$ cat src/rtl/decode_stage_pkg.sv
// Shared types for the decode stage: ALU function encodings and the supported major opcodes.
package decode_stage_pkg;

    typedef enum logic [6:0] {
        F7_ZERO = 7'b0000000,
        F7_NEG  = 7'b0100000
    } alu_funct7_e;

    typedef enum logic [2:0] {
        F3_ADD = 3'b000,
        F3_XOR = 3'b100,
        F3_OR  = 3'b110,
        F3_AND = 3'b111
    } alu_funct3_e;

    typedef enum logic [6:0] {
        OP     = 7'b0110011,
        OP_IMM = 7'b0010011
    } opcode_e;

    function automatic logic funct3_supported(input logic [2:0] f3);
        return (f3 == F3_ADD) || (f3 == F3_XOR) || (f3 == F3_OR) || (f3 == F3_AND);
    endfunction

endpackage

$ cat src/rtl/decode_stage_regfile.sv
// Integer register file: two combinational read ports with write-first bypass, one write port.
module decode_stage_regfile #(
    parameter int XLEN  = 32,
    parameter int NREGS = 32,
    parameter int AW    = $clog2(NREGS)
) (
    input  logic                      clk_i,
    input  logic                      rst_ni,
    input  logic [1:0][AW-1:0]        raddr_i,
    output logic [1:0][XLEN-1:0]      rdata_o,
    input  logic                      we_i,
    input  logic [AW-1:0]             waddr_i,
    input  logic [XLEN-1:0]           wdata_i
);

    // x0 has no storage; it is forced to zero on the read side.
    logic [XLEN-1:0] regs_reg [1:NREGS-1];

    always_ff @(posedge clk_i or negedge rst_ni) begin
        if (!rst_ni) begin
            for (int i = 1; i < NREGS; i++) begin
                regs_reg[i] <= '0;
            end
        end else if (we_i && (waddr_i != '0)) begin
            regs_reg[waddr_i] <= wdata_i;
        end
    end

    for (genvar gi = 0; gi < 2; gi++) begin : g_rd
        always_comb begin
            rdata_o[gi] = '0;
            if (raddr_i[gi] != '0) begin
                if (we_i && (waddr_i == raddr_i[gi])) begin
                    rdata_o[gi] = wdata_i;
                end else begin
                    rdata_o[gi] = regs_reg[raddr_i[gi]];
                end
            end
        end
    end

endmodule

$ cat src/rtl/decode_stage.sv
// RV32I OP/OP-IMM decode stage: register read, hazard scoreboard and registered outputs to execute.
module decode_stage
    import decode_stage_pkg::*;
#(
    parameter int XLEN  = 32,
    parameter int NREGS = 32,
    localparam int AW   = $clog2(NREGS)
) (
    input  logic             clk_i,
    input  logic             rst_ni,
    input  logic [31:0]      instr_i,
    input  logic             instr_valid_i,
    output logic             instr_ready_o,
    output logic             ex_valid_o,
    input  logic             ex_ready_i,
    output logic [XLEN-1:0]  operand_1_o,
    output logic [XLEN-1:0]  operand_2_o,
    output alu_funct7_e      funct7_o,
    output alu_funct3_e      funct3_o,
    output logic [AW-1:0]    rd_o,
    output logic             rd_we_o,
    output logic             illegal_o,
    input  logic             wb_en_i,
    input  logic [AW-1:0]    wb_addr_i,
    input  logic [XLEN-1:0]  wb_data_i
);

    logic [6:0] opcode;
    logic [4:0] rd_f, rs1_f, rs2_f;
    logic [2:0] f3_f;
    logic [6:0] f7_f;
    logic       is_op, is_opimm, is_neg;
    logic       idx_ok, legal, rd_we, hazard, accept;
    logic [AW-1:0] rd_a, rs1_a, rs2_a;

    assign opcode = instr_i[6:0];
    assign rd_f   = instr_i[11:7];
    assign f3_f   = instr_i[14:12];
    assign rs1_f  = instr_i[19:15];
    assign rs2_f  = instr_i[24:20];
    assign f7_f   = instr_i[31:25];
    assign rd_a   = rd_f[AW-1:0];
    assign rs1_a  = rs1_f[AW-1:0];
    assign rs2_a  = rs2_f[AW-1:0];

    assign is_op    = (opcode == OP);
    assign is_opimm = (opcode == OP_IMM);
    assign is_neg   = is_op && (f7_f == F7_NEG);

    // rs2 is only a register index for OP; for OP-IMM those bits are immediate.
    assign idx_ok = (int'(rd_f) < NREGS) && (int'(rs1_f) < NREGS)
                  && (!is_op || (int'(rs2_f) < NREGS));

    assign legal = (is_op || is_opimm) && funct3_supported(f3_f) && idx_ok
                 && (!is_op || (f7_f == F7_ZERO) || (is_neg && (f3_f == F3_ADD)));
    assign rd_we = legal && (rd_f != 5'd0);

    logic [NREGS-1:1] pending_reg, pending_next;
    logic [NREGS-1:0] pend_full;
    assign pend_full = {pending_reg, 1'b0};

    function automatic logic busy(input logic [AW-1:0] idx);
        return pend_full[idx] && !(wb_en_i && (wb_addr_i == idx));
    endfunction

    assign hazard = legal && (busy(rs1_a) || (is_op && busy(rs2_a)) || busy(rd_a));

    // Holds the stage not-ready until the first clock after reset is released.
    logic run_reg;
    logic ex_valid_reg;

    assign instr_ready_o = run_reg && (!ex_valid_reg || ex_ready_i) && !hazard;
    assign accept        = instr_valid_i && instr_ready_o;
    assign ex_valid_o    = ex_valid_reg;

    logic [1:0][AW-1:0]   rf_raddr;
    logic [1:0][XLEN-1:0] rf_rdata;
    assign rf_raddr[0] = rs1_a;
    assign rf_raddr[1] = rs2_a;

    decode_stage_regfile #(
        .XLEN  (XLEN),
        .NREGS (NREGS),
        .AW    (AW)
    ) u_regfile (
        .clk_i   (clk_i),
        .rst_ni  (rst_ni),
        .raddr_i (rf_raddr),
        .rdata_o (rf_rdata),
        .we_i    (wb_en_i),
        .waddr_i (wb_addr_i),
        .wdata_i (wb_data_i)
    );

    always_comb begin
        pending_next = pending_reg;
        if (wb_en_i && (wb_addr_i != '0)) begin
            pending_next[wb_addr_i] = 1'b0;
        end
        // Applied after the clear so a same-cycle set of the same register wins.
        if (accept && rd_we) begin
            pending_next[rd_a] = 1'b1;
        end
    end

    always_ff @(posedge clk_i or negedge rst_ni) begin
        if (!rst_ni) begin
            run_reg      <= 1'b0;
            pending_reg  <= '0;
            ex_valid_reg <= 1'b0;
            operand_1_o  <= '0;
            operand_2_o  <= '0;
            funct7_o     <= F7_ZERO;
            funct3_o     <= F3_ADD;
            rd_o         <= '0;
            rd_we_o      <= 1'b0;
            illegal_o    <= 1'b0;
        end else begin
            run_reg     <= 1'b1;
            pending_reg <= pending_next;
            if (accept) begin
                ex_valid_reg <= 1'b1;
                operand_1_o  <= legal ? rf_rdata[0] : '0;
                if (!legal) begin
                    operand_2_o <= '0;
                end else if (is_op) begin
                    operand_2_o <= rf_rdata[1];
                end else begin
                    operand_2_o <= {{(XLEN-12){instr_i[31]}}, instr_i[31:20]};
                end
                funct7_o  <= (legal && is_neg) ? F7_NEG : F7_ZERO;
                funct3_o  <= legal ? alu_funct3_e'(f3_f) : F3_ADD;
                rd_o      <= rd_a;
                rd_we_o   <= rd_we;
                illegal_o <= !legal;
            end else if (ex_ready_i) begin
                ex_valid_reg <= 1'b0;
            end
        end
    end

endmodule
$ cat config.mk
export PLATFORM = asap7
export DESIGN_NAME = decode_stage
export DESIGN_NICKNAME = d
export VERILOG_FILES = /design/src/rtl/decode_stage_pkg.sv /design/src/rtl/decode_stage_regfile.sv /design/src/rtl/decode_stage.sv
export SDC_FILE = /design/constraint.sdc
export NUM_CORES = 2
export LEC_CHECK = 0
export ABC_CLOCK_PERIOD_IN_PS = 590
export CORE_ASPECT_RATIO = 2
export CORE_MARGIN = 1
export CORE_UTILIZATION = 56
export CORNER = TC
export CTS_BUF_LIST = BUFx8_ASAP7_75t_R
export DETAILED_ROUTE_END_ITERATION = 10
export DONT_BUFFER_PORTS = 1
export PLACE_DENSITY = 0.74
export REMOVE_ABC_BUFFERS = 1
export SKIP_LAST_GASP = 1
export SLEW_MARGIN = 40
export SYNTH_ARGS = -nofsm -noshare
export SYNTH_HDL_FRONTEND = slang
export SYNTH_SLANG_ARGS = --single-unit
$ cat constraint.sdc
# times in ps, capacitances in fF
create_clock -name clk_i -period 590 [get_ports clk_i]
set_clock_uncertainty 10 [all_clocks]
set_input_delay 118 -clock clk_i [delete_from_list [all_inputs] [get_ports clk_i]]
set_output_delay 118 -clock clk_i [all_outputs]
set_load 3 [all_outputs]
Word-level counts from Yosys, hierarchy flattened --
Cells that the tools add are included.
Cells by class: add/sub/neg operators 0, muxes and demuxes 32, shifts and indexed selects 0, multiply operators 0, bitwise logic cells 6, divide/modulo/power cells 0, equal/unequal tests 9, magnitude comparators 10, reductions and logical operators 45
Operators by type and width (number):
- $bwmux 992 | 1
- $mux 32 | 12
- $bmux 32 s5 | 2
- $demux 32 s5 | 1
- $mux 31 | 2
- $and 31x31->31 | 1
- $not 31->31 | 1
- $or 31x31->31 | 1
- $lt 5x6->1 const B | 4
- $logic_and 1x1->1 | 22
- $reduce_bool 5->1 | 4
- $ge 6x6->1 const B | 3
- $not 5->6 | 3
- $bmux 1 s5 | 3
- $eq 5x5->1 | 3
- $eq 7x6->1 const B | 2
- $demux 1 s5 | 2
- $ge 5x1->1 const B | 2
- $eq 3x3->1 const B | 3
- $logic_or 1x1->1 | 9
- $eq 7x5->1 const B | 1
- $logic_not 1->1 | 7
- $logic_not 7->1 | 1
- $mux 1 | 7
- 5 further kinds | 5
Word-level totals: input bits 74, memory bits (read-only) 0, output and inout port bits 83, memories 0, bits in latches 0, RAM bits 0, word-level logic and storage cells 143, bits in registers 1106

Depth between registers and ports, before layout --
depth after elaboration 13, gate-level depth with buffers 13, gate-level depth less buffers 8

Hierarchy --
Synthesis repeated with hierarchy kept, for this count alone.
Second synthesis, totals: cells, all modules 7879, area total of the unflattened synthesis 1024.493 µm²
Modules (own cells, without submodules):
- decode_stage_regfile | times used 1, area an instance 927.507 µm², seq. area each 376.047 µm², cells each 7174
- decode_stage | times used 1, area an instance 96.986 µm², seq. area each 40.941 µm², cells each 705

Worst setup path before layout --
No wires, ideal clock.
path type input to output, from input wb_addr_i[0], to output instr_ready_o, stages 8, required time 462.0 ps, path slack 100.4 ps, arrival 361.6 ps, path buffers 1, cells stage by stage BUFx2 > XNOR2x2 > OA211x2 > NAND3x1 > NAND2x1 > OA22x2 > AO21x1 > AND2x2
Between the ends: longest elaborated chain between the ends 10, elaborated cells on any way between the ends 18, those cells by class eq/ne (3); reduce/logical (15)
RTL lines:
- start: declaration | RTL line decode_stage.sv:24 | input logic [AW-1:0] wb_addr_i,
- $eq 5x5->1 | RTL line decode_stage.sv:63 | return pend_full[idx] && !(wb_en_i && (wb_addr_i == idx));
- $logic_and 1x1->1 | RTL line decode_stage.sv:63
- $logic_not 1->1 | RTL line decode_stage.sv:63
- $logic_and 1x1->1 | RTL line decode_stage.sv:63
- $logic_and 1x1->1 | RTL line decode_stage.sv:66 | assign hazard = legal && (busy(rs1_a) || (is_op && busy(rs2_a)) || busy(rd_a));
- $logic_or 1x1->1 | RTL line decode_stage.sv:66
- $logic_or 1x1->1 * | RTL line decode_stage.sv:66
- $logic_and 1x1->1 * | RTL line decode_stage.sv:66
- $logic_not 1->1 * | RTL line decode_stage.sv:72 | assign instr_ready_o = run_reg && (!ex_valid_reg || ex_ready_i) && !hazard;
- $logic_and 1x1->1 * | RTL line decode_stage.sv:72
- end: declaration | RTL line decode_stage.sv:13 | output logic instr_ready_o,
Mark *: on every way between the ends. The rest lies on a longest branch, timed or not.

Final worst setup path --
from input instr_i[17], to output instr_ready_o
Between the ends: longest elaborated chain between the ends 9, elaborated cells on any way between the ends 11, those cells by class eq/ne (1); mux (2); reduce/logical (8)
RTL lines:
- start: declaration | RTL line decode_stage.sv:11 | input logic [31:0] instr_i,
- parallel branches: the longest is 3 deep, another holds $bmux 1 s5
- $logic_and 1x1->1 * | RTL line decode_stage.sv:63
- $logic_or 1x1->1 * (2 in series) | RTL line decode_stage.sv:66
- $logic_and 1x1->1 * | RTL line decode_stage.sv:66
- $logic_not 1->1 * | RTL line decode_stage.sv:72
- $logic_and 1x1->1 * | RTL line decode_stage.sv:72
Every way passes the cells marked *. The select of a mux whose other input is x is not followed.

==> metrics.md <==
| Metric | Value |
|---|---|
| Final period utilization | 105.7% |
| Clock tree root driver cell | BUFx8 |
| Leak Pwr | 724.7 nW |
| Worst-path clk slew | 16 ps |
| Setup_tns | -33.75 ps |
| PortBufs | 0 |
| Sink Count | 1100 |
| CP Data Arrival Time | between 400 and 500 ps |
| Ys async rst share | between 90% and 100% |
| Longest Clk Path Bufs | 3 |
| Core outline area | 1785 µm² |
| Initial DRC count | 3039 |
| DIE HEIGHT | 61.93 µm |
| Via count | 84134 |
| Max_slew headroom | 3.771% |
| CP Launch Type | input port |
| Die X | 31.96 µm |
| Largest register FFs | around 990 |
| Worst path buffer plus inverter count | 2 |
| F_max | 1.603 GHz |
| # setup viols final | 1 |
| Final HPWL DP | roughly 21 mm |
| Top cell type's share of synthesized area | slightly above 40% |
| Layout net count | 8620 |
| Pin count of the biggest net entering global routing | 130 |
| CP max stage cell | AND2x4 |
| Yosys reg bits | 1100 |
| Vias in the first global route | roughly 70000 |
| Max Fanout on Critical Path | 42 |
| Failing checks | negative setup slack |
| Share of post-route cells with drive strength above 1 | about a fifth |
| FP Rows | 221 |
| Hold Crit Class | input port to flip-flop |
| # diodes | 0 |
| Max VDD drop | 0.002699 V |
| Largest cells by area after synthesis | DFFASRHQNx1, AO21x1, OA211x2 |
| Synth warn | 1 |
| First-pass GRT wire length | 48.04 mm |
| Most common cell after layout, fill and taps aside | AO21x1 |
| DRC viols | 0 |
| Status | finished, violations left |
| Req. time, crit path | 462 ps |
| WL per Instance | 3.814 µm |
| I/O pin cnt | 157 |
| Yosys cell types | 42 |
| Worst-path cell chain | BUFx24 -> BUFx24 -> AND2x4 -> OA211x2 -> AOI211x1 -> AO22x1 -> OA22x2 -> AO21x1 -> AND2x4 |
| Final Max Slew Viols | 0 |
| Worst-Skew Late Latency | 116 ps |
| Cell Pwr Density | 6048 nW/µm² |
| Worst setup EP type | output port |
| Worst path top cell family by delay | compound AO/OA/AOI/OAI gates |
| Synth area leader | DFFASRHQNx1 |
| Post-Layout Cell Count | 9188 |
| Reg2reg setup slack | ~130 ps |
| Grt ovf | 0 |
| Final WS setup | -33.75 ps |
| Total power | about 6.6 mW |
| CP peak stage delay | 60 ps |
| Most frequent cells in the layout | AO21x1, TIEHIx1, DFFASRHQNx1 |
| Routed WL | 35.04 mm |
| Post-Place Cells | between 8000 and 9000 |
| Hold Vio Cnt, Final | 0 |
| Vias/cell | just over 9 |
| Synth-to-Final Area Change | 8.104% |
| CTS tree | built |
| Total Die Area | 1979 µm² |
| Initial core utilization | 56.33% |
| Sequential area share after synthesis | 41.47% |
| H-tree levels | 3 |
| Mapped Cells | 7757 |
| ANT nets after route | 0 |
| WHS | 8.228 ps |
| Top_reg_cell synth | DFFASRHQNx1 |
| Critical path class | input port to output port |
| Num CTS Buffers | 115 |
| Post-Syn Area per Cell | 0.1296 µm² |
| Tightest Pin Transition | 307.9 ps |
| DR pass1 iterations | 8 |
| Netlist Area Pre-Place | 1006 µm² |
| Gp weighted congestion | about 0.64 |
| Fill cell count | between 9000 and 10000 |
| Final min period | 623.7 ps |
| Total of max-cap violations | 0 |
| GRT Overall Usage | 20.44% |
metrics by stage:
| step | area [µm²] | util [%] | worst slack (ps) |
|---|---|---|---|
| 2_1_floorplan | 995.0 | - | -369.3 |
| 3_3_place_gp | 1041 | 58.31 | 21.00 |
| 4_1_cts | 1076 | 60.28 | 36.97 |
| 5_1_grt | 1087 | 60.90 | -12.28 |
| 3_5_place_dp | 1042 | 58.39 | 18.89 |
| 6_report | 1087 | 60.90 | -33.75 |
report_power, final:
group	switching (mW)	total (mW)	internal [mW]
sequential	0.434	2.90	2.46
combinational	0.952	1.99	1.04
clock	0.807	1.69	0.883
total	2.19	6.57	4.38
cells in the mapped netlist (30+ instances only):
master          n
INVx1         679
OA21x2        108
AO221x1       153
AND2x2        235
OAI21x1        48
AO32x1         70
OAI22x1        32
OR2x2          53
AND3x1        429
OR3x1         227
DFFASRHQNx1  1100
AO22x1         32
NAND2x1       756
OA211x2       746
BUFx2         735
BUFx3          30
OR4x1          55
NOR2x1        781
AO21x1       1357
cells by family after synthesis:
logic type,count (synthesis),share of synthesized area (%)
compound gates,2612,27.00
simple gates,2566,22.49
flops,1100,41.47
buf+inv,1464,8.824
xor+xnor,13,0.2073
other cells,2,0.008700
area by class of cell:
class                   count  area [µm²]  share of cell area, %
multi-input cells        5191       500.1                  46.00
flip-flops and latches   1100       417.0                  38.36
tie cells                1107       48.42                  4.454
repair buffers            349       46.19                  4.249
inverters                 682       30.08                  2.767
clock buffers             152       26.59                  2.446
well taps                 553       16.13                  1.483
clock inverters            54       2.595                 0.2387
routing by layer:
metal	vias up	routed length, µm	global-route usage, %
M6	26	90	0.1666
M2	45521	8106	39.30
M5	89	2525	9.362
M3	9879	17860	44.64
M4	1481	6396	6.511
M7	-	68	0.3393
M1	27138	-	-
final timing paths:
kind,start,endpoint,depth (start not counted)
min,wb_data_i[18],u_regfile.regs_reg[690]$_DFFE_PN0P_,1
min reg2reg,operand_1_o[10]$_DFFE_PN0P_,operand_1_o[10]$_DFFE_PN0P_,1
min in group asynchronous,rst_ni,u_regfile.regs_reg[858]$_DFFE_PN0P_,2
max reg2reg,pending_reg[31]$_DFF_PN0_,operand_1_o[23]$_DFFE_PN0P_,9
max,instr_i[17],instr_ready_o,9
max in group asynchronous,rst_ni,u_regfile.regs_reg[555]$_DFFE_PN0P_,5
what timing repair did:
item,in CTS,in global routing
hold endpoints to repair,326,0
gates resized for setup,0,6
hold buffers,64,0
setup buffers,0,0
setup endpoints to repair,0,1
Power figures use the tool's default switching activity.
